**config.mk**
```make
export PLATFORM = ihp-sg13g2
export DESIGN_NAME = dma_chan_regfile
export DESIGN_NICKNAME = d
export VERILOG_FILES = /design/src/rtl/dma_chan_regfile.sv
export SDC_FILE = /design/constraint.sdc
export NUM_CORES = 1
export LEC_CHECK = 0
export BUFFER_PORTS_ARGS = -buffer_cell sg13g2_buf_2
export CORE_MARGIN = 20
export CORE_UTILIZATION = 53
export CTS_BUF_LIST = sg13g2_buf_4 sg13g2_buf_8
export DETAILED_ROUTE_END_ITERATION = 7
export GPL_TIMING_DRIVEN = 0
export PLACE_DENSITY = 0.72
export SETUP_SLACK_MARGIN = 0.4
export SLEW_MARGIN = 20
export SYNTH_ARGS = -nofsm -noshare
export SYNTH_HDL_FRONTEND = slang
export SYNTH_SLANG_ARGS = --single-unit
```
**constraint.sdc**
```tcl
create_clock -name clk_i -period 1.8 [get_ports clk_i]
set_input_delay 0 -clock clk_i [delete_from_list [all_inputs] [get_ports clk_i]]
set_output_delay 0 -clock clk_i [all_outputs]
set_load 0.005 [all_outputs]
```
**src/rtl/dma_chan_regfile.sv**
```systemverilog
// DMA channel register file: per-channel mode/address/count plus shared command, request,
// mask and status registers, CPU programming port decode and per-transfer update logic.
module dma_chan_regfile #(
   parameter  int unsigned NCH = 4,
   parameter  int unsigned DW  = 8,
   localparam int unsigned AW  = 2 * DW,
   localparam int unsigned CHW = (NCH > 1) ? $clog2(NCH) : 1,
   localparam int unsigned RAW = $clog2(2 * NCH + 8)
) (
   input  logic             clk_i,
   input  logic             rst_ni,
   input  logic             cpu_wr_i,
   input  logic             cpu_rd_i,
   input  logic [RAW-1:0]   cpu_addr_i,
   input  logic [DW-1:0]    cpu_wdata_i,
   output logic [DW-1:0]    cpu_rdata_o,
   input  logic [NCH-1:0]   dreq_i,
   input  logic             upd_valid_i,
   input  logic [CHW-1:0]   upd_ch_i,
   input  logic             eop_i,
   output logic [AW-1:0]    addr_o,
   output logic [NCH-1:0]   tc_o,
   output logic [6*NCH-1:0] mode_o,
   output logic [DW-1:0]    command_o,
   output logic [NCH-1:0]   request_o,
   output logic [NCH-1:0]   mask_o
);

   localparam int unsigned C = 2 * NCH;

   logic [AW-1:0]  base_addr_q [NCH];
   logic [AW-1:0]  base_addr_d [NCH];
   logic [AW-1:0]  cur_addr_q  [NCH];
   logic [AW-1:0]  cur_addr_d  [NCH];
   logic [AW-1:0]  base_cnt_q  [NCH];
   logic [AW-1:0]  base_cnt_d  [NCH];
   logic [AW-1:0]  cur_cnt_q   [NCH];
   logic [AW-1:0]  cur_cnt_d   [NCH];
   logic [5:0]     mode_q      [NCH];
   logic [5:0]     mode_d      [NCH];
   logic [DW-1:0]  command_q, command_d;
   logic [DW-1:0]  rdata_q, rdata_d;
   logic [NCH-1:0] request_q, request_d;
   logic [NCH-1:0] mask_q, mask_d;
   logic [NCH-1:0] tc_flags_q, tc_flags_d;
   logic [NCH-1:0] tc_q, tc_d;
   logic           bp_q, bp_d;

   int unsigned    addr_int;
   logic           chan_hit, ctl_hit, tc_hit;
   logic [2:0]     ctl_idx;
   logic [CHW-1:0] wr_ch;
   logic           wr_bit;
   logic [AW-1:0]  rd_val;

   function automatic logic [AW-1:0] put_byte(input logic [AW-1:0] v, input logic hi,
                                              input logic [DW-1:0] b);
      put_byte = hi ? {b, v[DW-1:0]} : {v[AW-1:DW], b};
   endfunction

   always_comb begin
      addr_int = 32'(cpu_addr_i);
      chan_hit = addr_int < C;
      ctl_hit  = (addr_int >= C) && (addr_int < C + 8);
      ctl_idx  = 3'(addr_int - C);
      wr_ch    = cpu_wdata_i[CHW-1:0];
      wr_bit   = cpu_wdata_i[CHW];
   end

   always_comb begin
      for (int unsigned i = 0; i < NCH; i++) begin
         base_addr_d[i] = base_addr_q[i];
         cur_addr_d[i]  = cur_addr_q[i];
         base_cnt_d[i]  = base_cnt_q[i];
         cur_cnt_d[i]   = cur_cnt_q[i];
         mode_d[i]      = mode_q[i];
      end
      command_d  = command_q;
      request_d  = request_q;
      mask_d     = mask_q;
      tc_flags_d = tc_flags_q;
      tc_d       = '0;
      rdata_d    = rdata_q;
      bp_d       = bp_q;
      rd_val     = '0;
      tc_hit     = 1'b0;

      if (cpu_rd_i) begin
         rdata_d = '0;
         if (chan_hit) begin
            for (int unsigned i = 0; i < NCH; i++) begin
               if (addr_int == 2 * i)     rd_val = cur_addr_q[i];
               if (addr_int == 2 * i + 1) rd_val = cur_cnt_q[i];
            end
            rdata_d = bp_q ? rd_val[AW-1:DW] : rd_val[DW-1:0];
            bp_d    = ~bp_q;
         end else if (ctl_hit) begin
            case (ctl_idx)
               3'd0: begin
                  rdata_d    = DW'({dreq_i, tc_flags_q});
                  tc_flags_d = '0;
               end
               3'd7:    rdata_d = DW'(mask_q);
               default: ;
            endcase
         end
      end

      if (cpu_wr_i && ctl_hit) begin
         case (ctl_idx)
            3'd0: command_d = cpu_wdata_i;
            3'd1: if (32'(wr_ch) < NCH) request_d[wr_ch] = wr_bit;
            3'd2: if (32'(wr_ch) < NCH) mask_d[wr_ch] = wr_bit;
            3'd3: if (32'(wr_ch) < NCH) mode_d[wr_ch] = cpu_wdata_i[CHW+5:CHW];
            3'd4: bp_d = 1'b0;
            3'd6: mask_d = '0;
            3'd7: mask_d = cpu_wdata_i[NCH-1:0];
            default: ;
         endcase
      end

      // TC effects land after CPU writes so a same-cycle status read or mask write loses
      if (upd_valid_i) begin
         for (int unsigned i = 0; i < NCH; i++) begin
            if (32'(upd_ch_i) == i) begin
               tc_hit        = (cur_cnt_q[i] == '0) || eop_i;
               cur_addr_d[i] = mode_q[i][2] ? cur_addr_q[i] - AW'(1) : cur_addr_q[i] + AW'(1);
               cur_cnt_d[i]  = cur_cnt_q[i] - AW'(1);
               if (tc_hit) begin
                  tc_d[i]       = 1'b1;
                  tc_flags_d[i] = 1'b1;
                  request_d[i]  = 1'b0;
                  if (mode_q[i][3]) begin
                     cur_addr_d[i] = base_addr_q[i];
                     cur_cnt_d[i]  = base_cnt_q[i];
                  end else begin
                     mask_d[i] = 1'b1;
                  end
               end
            end
         end
      end

      // CPU channel writes merge into the pre-update value, dropping that register's update
      if (cpu_wr_i && chan_hit) begin
         bp_d = ~bp_q;
         for (int unsigned i = 0; i < NCH; i++) begin
            if (addr_int == 2 * i) begin
               base_addr_d[i] = put_byte(base_addr_q[i], bp_q, cpu_wdata_i);
               cur_addr_d[i]  = put_byte(cur_addr_q[i], bp_q, cpu_wdata_i);
            end
            if (addr_int == 2 * i + 1) begin
               base_cnt_d[i] = put_byte(base_cnt_q[i], bp_q, cpu_wdata_i);
               cur_cnt_d[i]  = put_byte(cur_cnt_q[i], bp_q, cpu_wdata_i);
            end
         end
      end

      if (cpu_wr_i && ctl_hit && (ctl_idx == 3'd5)) begin
         command_d  = '0;
         request_d  = '0;
         tc_flags_d = '0;
         bp_d       = 1'b0;
         mask_d     = '1;
      end
   end

   always_ff @(posedge clk_i or negedge rst_ni) begin
      if (!rst_ni) begin
         for (int unsigned i = 0; i < NCH; i++) begin
            base_addr_q[i] <= '0;
            cur_addr_q[i]  <= '0;
            base_cnt_q[i]  <= '0;
            cur_cnt_q[i]   <= '0;
            mode_q[i]      <= '0;
         end
         command_q  <= '0;
         request_q  <= '0;
         mask_q     <= '1;
         tc_flags_q <= '0;
         tc_q       <= '0;
         rdata_q    <= '0;
         bp_q       <= 1'b0;
      end else begin
         for (int unsigned i = 0; i < NCH; i++) begin
            base_addr_q[i] <= base_addr_d[i];
            cur_addr_q[i]  <= cur_addr_d[i];
            base_cnt_q[i]  <= base_cnt_d[i];
            cur_cnt_q[i]   <= cur_cnt_d[i];
            mode_q[i]      <= mode_d[i];
         end
         command_q  <= command_d;
         request_q  <= request_d;
         mask_q     <= mask_d;
         tc_flags_q <= tc_flags_d;
         tc_q       <= tc_d;
         rdata_q    <= rdata_d;
         bp_q       <= bp_d;
      end
   end

   always_comb begin
      mode_o = '0;
      addr_o = '0;
      for (int unsigned i = 0; i < NCH; i++) begin
         mode_o[6*i +: 6] = mode_q[i];
         if (32'(upd_ch_i) == i) addr_o = cur_addr_q[i];
      end
   end

   assign cpu_rdata_o = rdata_q;
   assign tc_o        = tc_q;
   assign command_o   = command_q;
   assign request_o   = request_q;
   assign mask_o      = mask_q;

endmodule

```
* Word-level counts from Yosys, hierarchy flattened
Index checks and enable logic that the tools add are counted.
** Word-level totals
- Flip-flop bits (word level) :: 313
- Bits in latches :: 0
- RAM bits :: 0
- ROM bits :: 0
- Memories :: 0
** Operators by class
- $add $sub $neg :: 13
- Multiply operators :: 0
- Divide/modulo/power cells :: 0
- Magnitude comparators :: 6
- Equal/unequal tests :: 33
- Shifts and indexed selects :: 0
- Mux-type cells :: 124
- Bitwise operators :: 2
- Reduce and logical (&&, ||, !) cells :: 36
** Operators by type and width (count)
- 16-bit two-way mux :: 49
- 64-bit two-way mux :: 4
- 16-bit by 1-bit subtractor with 16-bit output (second input constant) :: 8
- 16-bit by 1-bit adder with 16-bit output (second input constant) :: 4
- 16-bit logical NOT :: 4
- 4-bit two-way mux :: 14
- 8-bit two-way mux :: 6
- 3-bit != test (second input constant) :: 16
- 3-bit AND reduction :: 16
- 1-bit two-way mux :: 43
- 32-bit logical NOT :: 1
- 24-bit bitwise mux :: 1
- 4-bit by 3-bit equality test with 1-bit output (second input constant) :: 4
- 8-bit one-hot mux with 2 select lines :: 1
- 6-bit demux with 2-bit select :: 1
- 3-bit equality test (second input constant) :: 4
- 4-bit one-hot mux with 3 select lines :: 1
- 4-bit bitwise mux :: 2
- 4-bit by 2-bit equality test with 1-bit output (second input constant) :: 2
- 3-bit by 2-bit equality test with 1-bit output (second input constant) :: 2
- 6-bit two-way mux :: 1
- 1-bit logical AND :: 5
- 2-bit equality test (second input constant) :: 2
- 4-bit by 1-bit equality test with 1-bit output (second input constant) :: 1
- 17 further kinds :: 22

* Depth between registers and ports, before layout
Gate-level depths: netlist (run 1).
- Depth in word-level cells :: 12
- Mapped depth :: 12
- Mapped depth without buffers :: 6

* Least setup slack after synthesis (run 1)
OpenSTA, ideal clock, no wires.
- Path kind :: register to register
- Start point :: register cur_cnt_q[48] (netlist name)
- End point :: register cur_addr_q[50] (netlist name)
- Library setup time :: 139 ps
- Arrival time :: 1305 ps
- Required time :: 1661 ps
- Path slack :: 356 ps
- Cell stages (with the launch flop) :: 11
- Buffers on the path :: 4
- Path through :: dfrbpq_1 buf_8 nor4_2 nand3_1 buf_4 nor4_2 buf_8 nor2_2 buf_8 mux2_1 a221oi_1
** On the way
- Word-level cells in the longest chain between the ends :: 7
** RTL lines
- start: declaration :: line 37 : logic [AW-1:0] cur_cnt_q [NCH];
- start signal: indexed assignment :: line 189 : cur_cnt_q[i] <= cur_cnt_d[i];
- 16-bit logical NOT * :: line 126 : tc_hit = (cur_cnt_q[i] == '0) || eop_i;
- 1-bit logical OR * :: line 126
- 16-bit two-way mux * :: line 129 : if (tc_hit) begin
- 16-bit two-way mux * :: line 125 : if (32'(upd_ch_i) == i) begin
- 64-bit two-way mux * :: line 123 : if (upd_valid_i) begin
- 16-bit two-way mux :: line 148 : if (addr_int == 2 * i) begin
- 64-bit two-way mux * :: line 145 : if (cpu_wr_i && chan_hit) begin
- end signal: indexed assignment :: line 187 : cur_addr_q[i] <= cur_addr_d[i];
- end: declaration :: line 33 : logic [AW-1:0] cur_addr_q [NCH];
Every way passes the cells marked *; elsewhere a longest branch is shown, timed or not.
A chain may end at the register's enable or synchronous reset.

* Worst setup path after layout (run 1)
- Start point :: register cur_cnt_q[54] (netlist name)
- End point :: register cur_addr_q[48] (netlist name)
Same word-level chain as after synthesis.

==> metrics.md, run 1 <==
| Metric | Value |
|---|---|
| DP HPWL | `88.0 mm` |
| Gr usage total | `16.7%` |
| Share of layout cells above drive strength 1 | `19.4%` |
| Top_reg_cell synth | `dfrbpq_1` |
| Layout Nets | `2,816` |
| Worst-case clock buffer depth | `3` |
| Routed wire length | `120 mm` |
| Die area | `89,200 um^2` |
| Clock Latency Late Sink | `0.31 ns` |
| Num tapcells | `0` |
| Clk pwr share | `15.6%` |
| WL Metal2 | `47.8 mm` |
| CTS tree | `done` |
| Drt first pass iters | `5` |
| Hold depth | `3` |
| Top cells by area, synth | `dfrbpq_1, mux2_1, o21ai_1, a22oi_1, buf_1` |
| Mean routed wirelength per cell | `42.9 um` |
| Synthesized Nets | `2,311` |
| Leakage power total | `1.72 uW` |
| Layout Cell Area excl Fill | `43,900 um^2` |
| Most frequent cell after synthesis | `dfrbpq_1` |
| Vias in the first global route | `19,811` |
| Max-fanout violation count | `0` |
| Ant. Diodes | `0` |
| Critical Path RT | `1.97 ns` |
| Initial DRC Count | `2,370` |
| Internal power | `17,800 uW` |
| Routed wl Metal3 | `50.6 mm` |
| Crit-path max cell delay | `0.21 ns` |
| Chip Width | `299 um` |
| Worst rel slew slack | `77.5%` |
| Finish-stage setup viols | `0` |
| Final ANT Viol Nets | `0` |
| Clk pin slew, worst setup/hold paths | `0.04 ns` |
| Sequential element share of the synthesized area | `43.2%` |
| Area grow syn2layout | `23.8%` |
| Peak supply drop | `11.2 mV` |
| DR vias/cell | `7.75` |
| F_max | `576 MHz` |
| Logic pwr share | `34.2%` |
| Dpl cell area | `37,700 um^2` |
| Post-synth top area cell | `dfrbpq_1` |
| Largest net degree at the start of global routing | `9` |
| Metal4 Wirelength | `19.0 mm` |
| Sw Pwr | `7260 uW` |
| Most frequent CP cell | `buf_8` |
| Area of the core | `65,400 um^2` |
| Clock Tree Root | `buf_8` |
| MaxCap Viol Count | `0` |
| Post-route clock period utilization | `96.5%` |
| Yosys Warn Count | `1` |
| Synthesized cell area | `35,500 um^2` |
| Worst-path fanout max | `5` |
| CP bufs+invs | `6` |
| Yosys top cell area share | `43.2%` |
| Worst EP arrival | `1.91 ns` |
| Hold Startpoint | `cpu_wdata_i[5]` |
| Starting density of the core | `54.2%` |
| RSZ-0062 raised after global routing | `yes` |
| Setup crit start | `cur_cnt_q[54]$_DFFE_PN0P_` |
| Fin crit period | `1.74 ns` |
| Die Span Y | `299 um` |
| WHS Endpoint | `cur_addr_q[5]$_DFFE_PN0P_` |
| PwrDens | `571 nW/um^2` |
| CP Capture Type | `flip-flop` |
| Unique masters post-synth | `34` |
| Worst Hold Class | `in -> reg` |
| Final hold viol count | `0` |
| Reg2reg start | `cur_cnt_q[54]$_DFFE_PN0P_` |
| Final Skew | `0.0104 ns` |
| Net Sw Frac | `29.0%` |
| Clk sinks | `313` |
| Least-Margin Pin Slew | `0.564 ns` |
| I/O Buffers | `78` |
| DR vias | `21,653` |
| Syn Area/Cell | `15.5 um^2` |
| Drt drc | `0` |
| Mapped Cells | `2,287` |
| R2R Setup Slk | `0.06 ns` |
| Seq pwr share | `50.2%` |
| Post-synth top cells | `dfrbpq_1, buf_1, o21ai_1, a22oi_1, nand2_1` |
| Fin worst setup slack | `0.0625 ns` |
| Global-route wire length before repair | `165 mm` |
| R2r endpoint | `cur_addr_q[48]$_DFFE_PN0P_` |
| Initial antenna violation count | `0` |
| RePlAce Congestion | `0.594` |
| Worst Reg-to-Reg Cells | `12` |
| Family with the most delay on the worst path | `simple AND/OR/NAND/NOR gates` |
| Final global-route overflow total | `0` |
| Top Ports | `92` |
| CP Class | `reg -> reg` |
| Crit-path slowest cell | `nor4_2` |
| CTS Buf Count | `49` |
| Critical Path Start Type | `flip-flop` |
| #FFs+latches synth | `313` |
| Crit-path cells | `buf_8 -> nor4_2 -> nand3_1 -> buf_4 -> nor4_2 -> buf_8 -> buf_16 -> nor2_2 -> buf_8 -> buf_1 -> o21ai_1 -> a221oi_1` |
| Fill count | `2,941` |
| Outcome | `complete, no violations` |
| Rows | `67` |
| Max Slew Vio Count | `0` |
| CTS H-tree lvls | `3` |
| Pre-CTS setup slack | `-0.571 ns` |
==> state kept, by name (all words and copies together), names as in the netlist <==
signal / count
base_addr_q: 64
base_cnt_q: 64
cur_addr_q: 64
cur_cnt_q: 64
mode_o: 24
command_o: 8
cpu_rdata_o: 8
mask_o: 4
request_o: 4
tc_flags_q: 4
tc_o: 4
bp_q: 1
==> what timing repair did <==
| action | 4_1_cts | 5_1_grt |
|---|---|---|
| setup endpoints to repair | 279 | 214 |
| hold buffers | 6 | 0 |
| pin swaps | 95 | 92 |
| setup buffers | 112 | 59 |
| endpoints found under the hold margin | 6 | 0 |
| resized for setup | 336 | 169 |
==> final cells by class <==
type	instances	area (um^2)	area share, %
clock buffer	49	1160	2.63
clock inverter	3	23.6	0.0537
multi-input combinational	1517	17200	39.1
sequential	313	15300	34.9
inverter	100	552	1.26
timing repair buffer	454	5690	13.0
buffer	357	3990	9.08
==> placed cells by master, fill, tap and decap left out, drive strengths merged, types with 103 or more instances in the layout <==
| master | n |
|---|---|
| a21oi | 105 |
| a22oi | 163 |
| buf | 854 |
| dfrbpq | 313 |
| inv | 103 |
| mux2 | 134 |
| nand2 | 139 |
| nand3 | 107 |
| nor2 | 133 |
| o21ai | 213 |
==> logic make-up (layout without fill, tap and decap cells) <==
| family | after synthesis | count (layout) | synth area share, % |
|---|---|---|---|
| compound gates | 562 | 562 | 16.2 |
| xor+xnor | 78 | 78 | 3.19 |
| buf+inv | 457 | 963 | 9.98 |
| flops | 313 | 313 | 43.2 |
| mux | 150 | 150 | 8.57 |
| simple gates | 727 | 727 | 18.8 |
==> how the worst max path moves through the flow <==
stage	end	depth (start not counted)	slack, ns
3_3_place_gp	cur_addr_q[26]$_DFFE_PN0P_	1	-2.32
6_report	cur_addr_q[48]$_DFFE_PN0P_	12	0.06
3_5_place_dp	base_addr_q[57]$_DFFE_PN0P_	8	-0.57
5_1_grt	cur_addr_q[52]$_DFFE_PN0P_	12	-0.0008
4_1_cts	cur_cnt_q[10]$_DFFE_PN0P_	14	0.16
2_1_floorplan	cur_addr_q[50]$_DFFE_PN0P_	10	0.39
==> tightest hold or removal path, stage by stage <==
cell and delay [ns]:
buf_1 0.11, a22oi_1 0.10, nand3_1 0.07
==> power groups by stage <==
stage	Clock [uW]	Sequential, uW	Combinational [uW]
final	3910	12600	8560
after global routing	4070	12700	8960
after CTS	3810	12500	7610
after detailed placement	0	12600	6510
after global placement	0	12700	6070
after floorplan	0	12300	4280
==> metrics by stage <==
step	cells	utilization [%]	TNS (ns)	power [uW]	hold WS, ns
after floorplan	2287	-	0	16600	0.0970
after global placement	2365	55.4	-684.88	18700	0.208
after detailed placement	2564	57.6	-22.82	19100	0.220
after CTS	2734	64.5	0	23900	0.00219
after global routing	2793	67.1	-0.000850	25700	0.00696
final	2793	67.1	0	25100	0.0230
==> per-layer routing <==
metal	up-vias	global-route usage [%]	part of all wire [%]
Metal1	9285	-	-
Metal2	10133	36.8	40
Metal3	2047	26.0	42
Metal4	188	4.81	16
Metal5	-	0.629	2.0
No activity file was read; power rests on OpenSTA's default activity.
==> inputs of run 2 (changes only) <==
BUFFER_PORTS_ARGS = not set   (was -buffer_cell sg13g2_buf_2)
DONT_BUFFER_PORTS = 1   (was not set)
PLACE_DENSITY = 0.7   (was 0.72)
==> run 2 against run 1 <==
Against the previous run:
- the flow now finishes with violations (negative hold slack, max-fanout violations)
- global-route usage decreased by 0.50 points
- first-iteration DRC count decreased by 1.0%
- routed wire length decreased by 4.5%
- setup slack improved by 0.016 ns
- register-to-register slack improved by 0.02 ns
- die area unchanged
- sequential power about the same
- final cell count decreased by 5.4%
- critical path depth increased by 1
- via count decreased by 5.4%
- largest cell class unchanged
==> metrics.md, run 2 (synthesis gave the netlist of run 1 again) <==
| Metric | Value |
|---|---|
| Peak supply drop | `15.3 mV` |
| Vias in the first global route | `18,780` |
| Final global-route overflow total | `0` |
| Initial antenna violation count | `0` |
| WHS | `-0.135 ns` |
| RePlAce Congestion | `0.593` |
| Post-route clock period utilization | `95.6%` |
| Die area | `89,200 um^2` |
| Gr usage total | `16.2%` |
| Die Span Y | `299 um` |
| Failing checks | `negative hold slack, max-fanout violations` |
| Max-fanout violation count | `2` |
| Area grow syn2layout | `18.9%` |
| Final ANT Viol Nets | `0` |
| Global-route wire length before repair | `159 mm` |
| DR vias/cell | `7.75` |
| Finish-stage setup viols | `0` |
| DR vias | `20,481` |
| Commonest non-fill, non-tap cells in the layout | `buf_1, dfrbpq_1, o21ai_1` |
| Worst rel slew slack | `73.8%` |
| CP Capture Type | `flip-flop` |
| Non-Filler Instances | `2,642` |
| Initial DRC Count | `2,346` |
| Max Slew Vio Count | `0` |
| Worst-case clock buffer depth | `3` |
| CTS Buf Count | `49` |
| CP Class | `reg -> reg` |
| Share of layout cells above drive strength 1 | `16.3%` |
| Chip Width | `299 um` |
| RSZ-0062 raised after global routing | `yes` |
| Critical Path Start Type | `flip-flop` |
| Final Skew | `0.0136 ns` |
| Top Ports | `92` |
| DP HPWL | `83.1 mm` |
| Largest net degree at the start of global routing | `314` |
| Worst EP arrival | `1.89 ns` |
| MaxCap Viol Count | `0` |
| Layout Nets | `2,666` |
| Area of the core | `65,400 um^2` |
| F_max | `581 MHz` |
| Drt first pass iters | `5` |
| Final hold viol count | `29` |
| PwrDens | `575 nW/um^2` |
| Critical Path RT | `1.97 ns` |
| I/O Buffers | `0` |
| Clk pin slew, worst setup/hold paths | `0.03 ns` |
| Leakage power total | `1.79 uW` |
| Clock Latency Late Sink | `0.31 ns` |
| Most common cell after layout, fill and taps aside | `buf_1` |
| Clock Tree Root | `buf_8` |
| Fin crit period | `1.72 ns` |
| Drt drc | `0` |
| Placed cell count | `2,431` |
| CTS tree | `done` |
| Rows | `67` |
| Clk sinks | `313` |
| Fill count | `3,084` |
| Outcome | `finished, violations left` |
| Worst Hold Class | `in -> async` |
| Num tapcells | `0` |
| CTS H-tree lvls | `3` |
| Routed wire length | `114 mm` |
| Ant. Diodes | `0` |
| Starting density of the core | `54.2%` |
| Least-Margin Pin Slew | `0.656 ns` |
| Worst-path fanout max | `3` |
| Mean routed wirelength per cell | `43.3 um` |
## run 2: cell types whose count changed in the layout (fill, tap and decap cells not counted), moves of 5 or more
cell,delta
buf_2,-77
nor3_1,+5
buf_1,-58
buf_8,-8
nor3_2,-5
buf_16,-8
dlygate4sd3_1,+5
## run 2: per-stage QoR
| step | total power, uW | instance area (um^2) | setup WS (ns) | utilization [%] | setup TNS (ns) |
|---|---|---|---|---|---|
| 2_1_floorplan | 16600 | 35500 | 0.394 | - | 0 |
| 3_3_place_gp | 18300 | 35500 | -0.0187 | 54.3 | -0.0631 |
| 3_5_place_dp | 18700 | 36600 | -0.432 | 55.9 | -19.93 |
| 4_1_cts | 23500 | 41000 | 0.188 | 62.6 | 0 |
| 5_1_grt | 25000 | 42200 | 0.0421 | 64.5 | 0 |
| 6_report | 24300 | 42200 | 0.0786 | 64.5 | 0 |
## run 2: where the power goes
part | total, uW | internal, uW | switching, uW
Sequential | 12600 | 11900 | 683
Combinational | 7820 | 3480 | 4340
Clock | 3840 | 2020 | 1810
## run 2: final cells by class
class / count / area [um^2] / area share [%]
Clock inverter: 2 / 23.6 / 0.0559
Sequential cell: 313 / 15300 / 36.4
Buffer: 357 / 3870 / 9.18
Clock buffer: 49 / 1160 / 2.74
Multi-Input combinational cell: 1517 / 17100 / 40.5
Timing Repair Buffer: 304 / 4160 / 9.86
Inverter: 100 / 548 / 1.30
## run 2: repair_timing
| action | 4_1_cts | 5_1_grt |
|---|---|---|
| endpoints found under the setup margin | 264 | 232 |
| hold buffers | 8 | 3 |
| resized for setup | 330 | 105 |
| pin swaps | 105 | 71 |
| setup buffers | 102 | 47 |
| endpoints found under the hold margin | 9 | 24 |
## run 2: path summary, 6_finish.rpt
kind / cells past startpoint / slack, ns / end / startpoint
hold reg to reg: 2 / 0.29 / base_cnt_q[26]$_DFFE_PN0P_ / base_cnt_q[26]$_DFFE_PN0P_
min in group clk_i: 3 / 0.05 / cur_cnt_q[5]$_DFFE_PN0P_ / cpu_wdata_i[5]
max in group asynchronous: 1 / 0.98 / cur_addr_q[49]$_DFFE_PN0P_ / rst_ni
setup reg to reg: 13 / 0.08 / cur_addr_q[50]$_DFFE_PN0P_ / cur_cnt_q[51]$_DFFE_PN0P_
hold / removal: 0 / -0.14 / command_o[6]$_DFFE_PN0P_ / rst_ni
setup / recovery: 13 / 0.08 / cur_addr_q[50]$_DFFE_PN0P_ / cur_cnt_q[51]$_DFFE_PN0P_
## run 2: worst max-delay path: stages (launching register included)
cell      delay, ns
dfrbpq_1       0.18
buf_8          0.08
nor4_2         0.20
nand3_1        0.13
buf_4          0.12
buf_8          0.08
nor4_2         0.14
buf_8          0.13
buf_16         0.07
nor2_2         0.05
buf_8          0.09
buf_1          0.07
mux2_1         0.13
a221oi_1       0.12
## run 2: per-layer routing
metal	vias up	GRT usage, %	share of wire [%]	wire length [um]
Metal3	1705	25.8	44	50100
Metal2	9651	35.8	41	46500
Metal1	8973	-	-	-
Metal4	152	3.89	14	16000
Metal5	-	0.514	1.7	1910
==> inputs of run 3 (changes only) <==
--- a/config.mk
+++ b/config.mk
@@ -7,4 +7,6 @@
 export LEC_CHECK = 0
-export CORE_MARGIN = 20
-export CORE_UTILIZATION = 53
+export CELL_PAD_IN_SITES_DETAIL_PLACEMENT = 0
+export CELL_PAD_IN_SITES_GLOBAL_PLACEMENT = 2
+export CORE_MARGIN = 18
+export CORE_UTILIZATION = 44
 export CTS_BUF_LIST = sg13g2_buf_4 sg13g2_buf_8
@@ -13,3 +15,3 @@
 export GPL_TIMING_DRIVEN = 0
-export PLACE_DENSITY = 0.7
+export PLACE_DENSITY_LB_ADDON = 0.1
 export SETUP_SLACK_MARGIN = 0.4
--- a/constraint.sdc
+++ b/constraint.sdc
@@ -3,2 +3,2 @@
 set_output_delay 0 -clock clk_i [all_outputs]
-set_load 0.005 [all_outputs]
+set_load 0.1 [all_outputs]
==> run 3 against run 2 <==
Against the previous run:
- the run ends with negative hold slack unresolved
- global-route usage down 0.60 points
- setup slack better by 0.0013 ns
- sequential share of layout area down 0.73 points
- design area up 2.2%
- maximum frequency about the same
- non-clock buffer count up 13
- clock skew down 0.00079 ns
- critical endpoint is now cur_cnt_q[53]$_DFFE_PN0P_
- largest power group unchanged
==> metrics.md, run 3 (synthesis gave the netlist of run 1 again) <==
| Metric | Value |
|---|---|
| Outcome | `finished, violations left` |
| Failing checks | `negative hold slack` |
| MaxCap Viol Count | `0` |
| CTS H-tree lvls | `3` |
| Layout Cell Area excl Fill | `43,100 um^2` |
| Rows | `74` |
| Drt drc | `0` |
| Critical Path RT | `1.97 ns` |
| Commonest non-fill, non-tap cells in the layout | `buf_1, dfrbpq_1, o21ai_1` |
| WHS | `-0.157 ns` |
| Dpl cell area | `36,600 um^2` |
| Post-route clock period utilization | `95.6%` |
| Area grow syn2layout | `21.5%` |
| F_max | `581 MHz` |
| Share of layout cells above drive strength 1 | `20.4%` |
| Initial antenna violation count | `3` |
| Clk pwr share | `15.3%` |
| Internal power | `17,800 uW` |
| Chip Width | `320 um` |
| Initial DRC Count | `1,635` |
| CTS tree | `done` |
| Worst Hold Class | `in -> async` |
| Peak supply drop | `36.0 mV` |
| Routed wire length | `125 mm` |
| Vias in the first global route | `19,036` |
| I/O Buffers | `0` |
| Die area | `102,000 um^2` |
| Clk sinks | `313` |
| Most common cell after layout, fill and taps aside | `buf_1` |
| CTS Buf Count | `49` |
| Largest net degree at the start of global routing | `314` |
| Starting density of the core | `44.7%` |
| Worst EP arrival | `1.89 ns` |
| Fin crit period | `1.72 ns` |
| CP Class | `reg -> reg` |
| Logic pwr share | `34.1%` |
| Final Skew | `0.0128 ns` |
| RSZ-0062 raised after global routing | `yes` |
| Global-route wire length before repair | `172 mm` |
| DR vias/cell | `7.47` |
| Sw Pwr | `8080 uW` |
| Clock Tree Root | `buf_8` |
| Least-Margin Pin Slew | `1.22 ns` |
| Die Span Y | `320 um` |
| Clock Latency Late Sink | `0.32 ns` |
| Worst rel slew slack | `51.5%` |
| Fill count | `4,450` |
| Final hold viol count | `44` |
| Leakage power total | `2.56 uW` |
| Num tapcells | `0` |
| Final global-route overflow total | `0` |
| Drt first pass iters | `5` |
| RePlAce Congestion | `0.558` |
| Max-fanout violation count | `0` |
| Layout Nets | `2,679` |
| DP HPWL | `92.5 mm` |
| Seq pwr share | `50.6%` |
| Critical Path Start Type | `flip-flop` |
| CP Capture Type | `flip-flop` |
| PwrDens | `601 nW/um^2` |
| Worst-case clock buffer depth | `3` |
| Total power | `25,900 uW` |
| Mean routed wirelength per cell | `46.9 um` |
| DR vias | `19,836` |
| Net Sw Frac | `31.2%` |
| Clk pin slew, worst setup/hold paths | `0.03 ns` |
| Area of the core | `79,400 um^2` |
| Gr usage total | `15.6%` |
| Top Ports | `92` |
| Ant. Diodes | `0` |
| Finish-stage setup viols | `0` |
| Worst-path fanout max | `5` |
| Max Slew Vio Count | `0` |
| Final ANT Viol Nets | `0` |
run 3: cell count changes in the layout (fill, tap and decap cells not counted), sizes merged:
cell and delta:
buf +16, dlygate4sd3 -2, inv +1
run 3: power groups by stage:
stage / registers, uW / clock network [uW] / logic, uW
floorplan: 12900 / 0 / 4780
global placement: 13100 / 0 / 6550
detailed placement: 13100 / 0 / 6840
CTS: 13100 / 3940 / 8190
global route: 13200 / 4230 / 9360
finish: 13100 / 3960 / 8840
run 3: worst max-delay path, cell delays in order, from the launching register on:
cell,delay [ns]
dfrbpq_2,0.18
buf_8,0.07
nor4_2,0.15
buf_1,0.11
buf_1,0.06
buf_1,0.06
buf_1,0.07
buf_1,0.07
buf_1,0.07
buf_1,0.07
buf_1,0.07
buf_2,0.08
nand2_2,0.09
buf_1,0.10
a221oi_1,0.14
a21oi_1,0.08
o21ai_1,0.11
run 3: what timing repair did:
item / CTS / global route
gates resized for setup: 454 / 154
pin swaps: 132 / 91
endpoints found under the setup margin: 300 / 242
endpoints found under the hold margin: 8 / 8
hold buffers: 8 / 1
setup buffers: 122 / 42
run 3: stage by stage:
step | setup TNS, ns | cells | setup WS (ns) | utilization (%)
2_1_floorplan | 0 | 2287 | 0.394 | -
3_3_place_gp | -3.69 | 2287 | -0.340 | 44.8
3_5_place_dp | -43.96 | 2431 | -0.795 | 46.1
4_1_cts | 0 | 2614 | 0.174 | 52.8
5_1_grt | -0.0422 | 2657 | -0.0422 | 54.3
6_report | 0 | 2657 | 0.0799 | 54.3
run 3: layout make-up:
type	instances	area, um^2	share of cell area, %
inverters	100	559	1.30
clock buffers	50	1180	2.74
repair buffers	317	4700	10.9
plain buffers	357	4100	9.52
multi-input cells	1517	17200	39.9
flip-flops and latches	313	15400	35.6
clock inverters	3	18.1	0.0421
run 3: final timing paths:
path	from	end	slack (ns)	cells past startpoint
worst max-delay path	cur_cnt_q[48]$_DFFE_PN0P_	cur_cnt_q[53]$_DFFE_PN0P_	0.08	16
worst min-delay path	rst_ni	base_cnt_q[48]$_DFFE_PN0P_	-0.16	0
worst max register to register	cur_cnt_q[48]$_DFFE_PN0P_	cur_cnt_q[53]$_DFFE_PN0P_	0.08	16
worst min register to register	base_addr_q[7]$_DFFE_PN0P_	base_addr_q[7]$_DFFE_PN0P_	0.29	2
max in group asynchronous	rst_ni	cur_cnt_q[34]$_DFFE_PN0P_	1.11	0
min in group clk_i	cpu_wdata_i[5]	cur_addr_q[5]$_DFFE_PN0P_	0.06	3
run 3: routing by layer:
metal | routed length [um] | vias to the layer above | GRT usage (%)
Metal4 | 11300 | 55 | 2.31
Metal5 | 559 | - | 0.220
Metal2 | 56100 | 9713 | 35.6
Metal1 | - | 9004 | -
Metal3 | 56600 | 1064 | 25.3
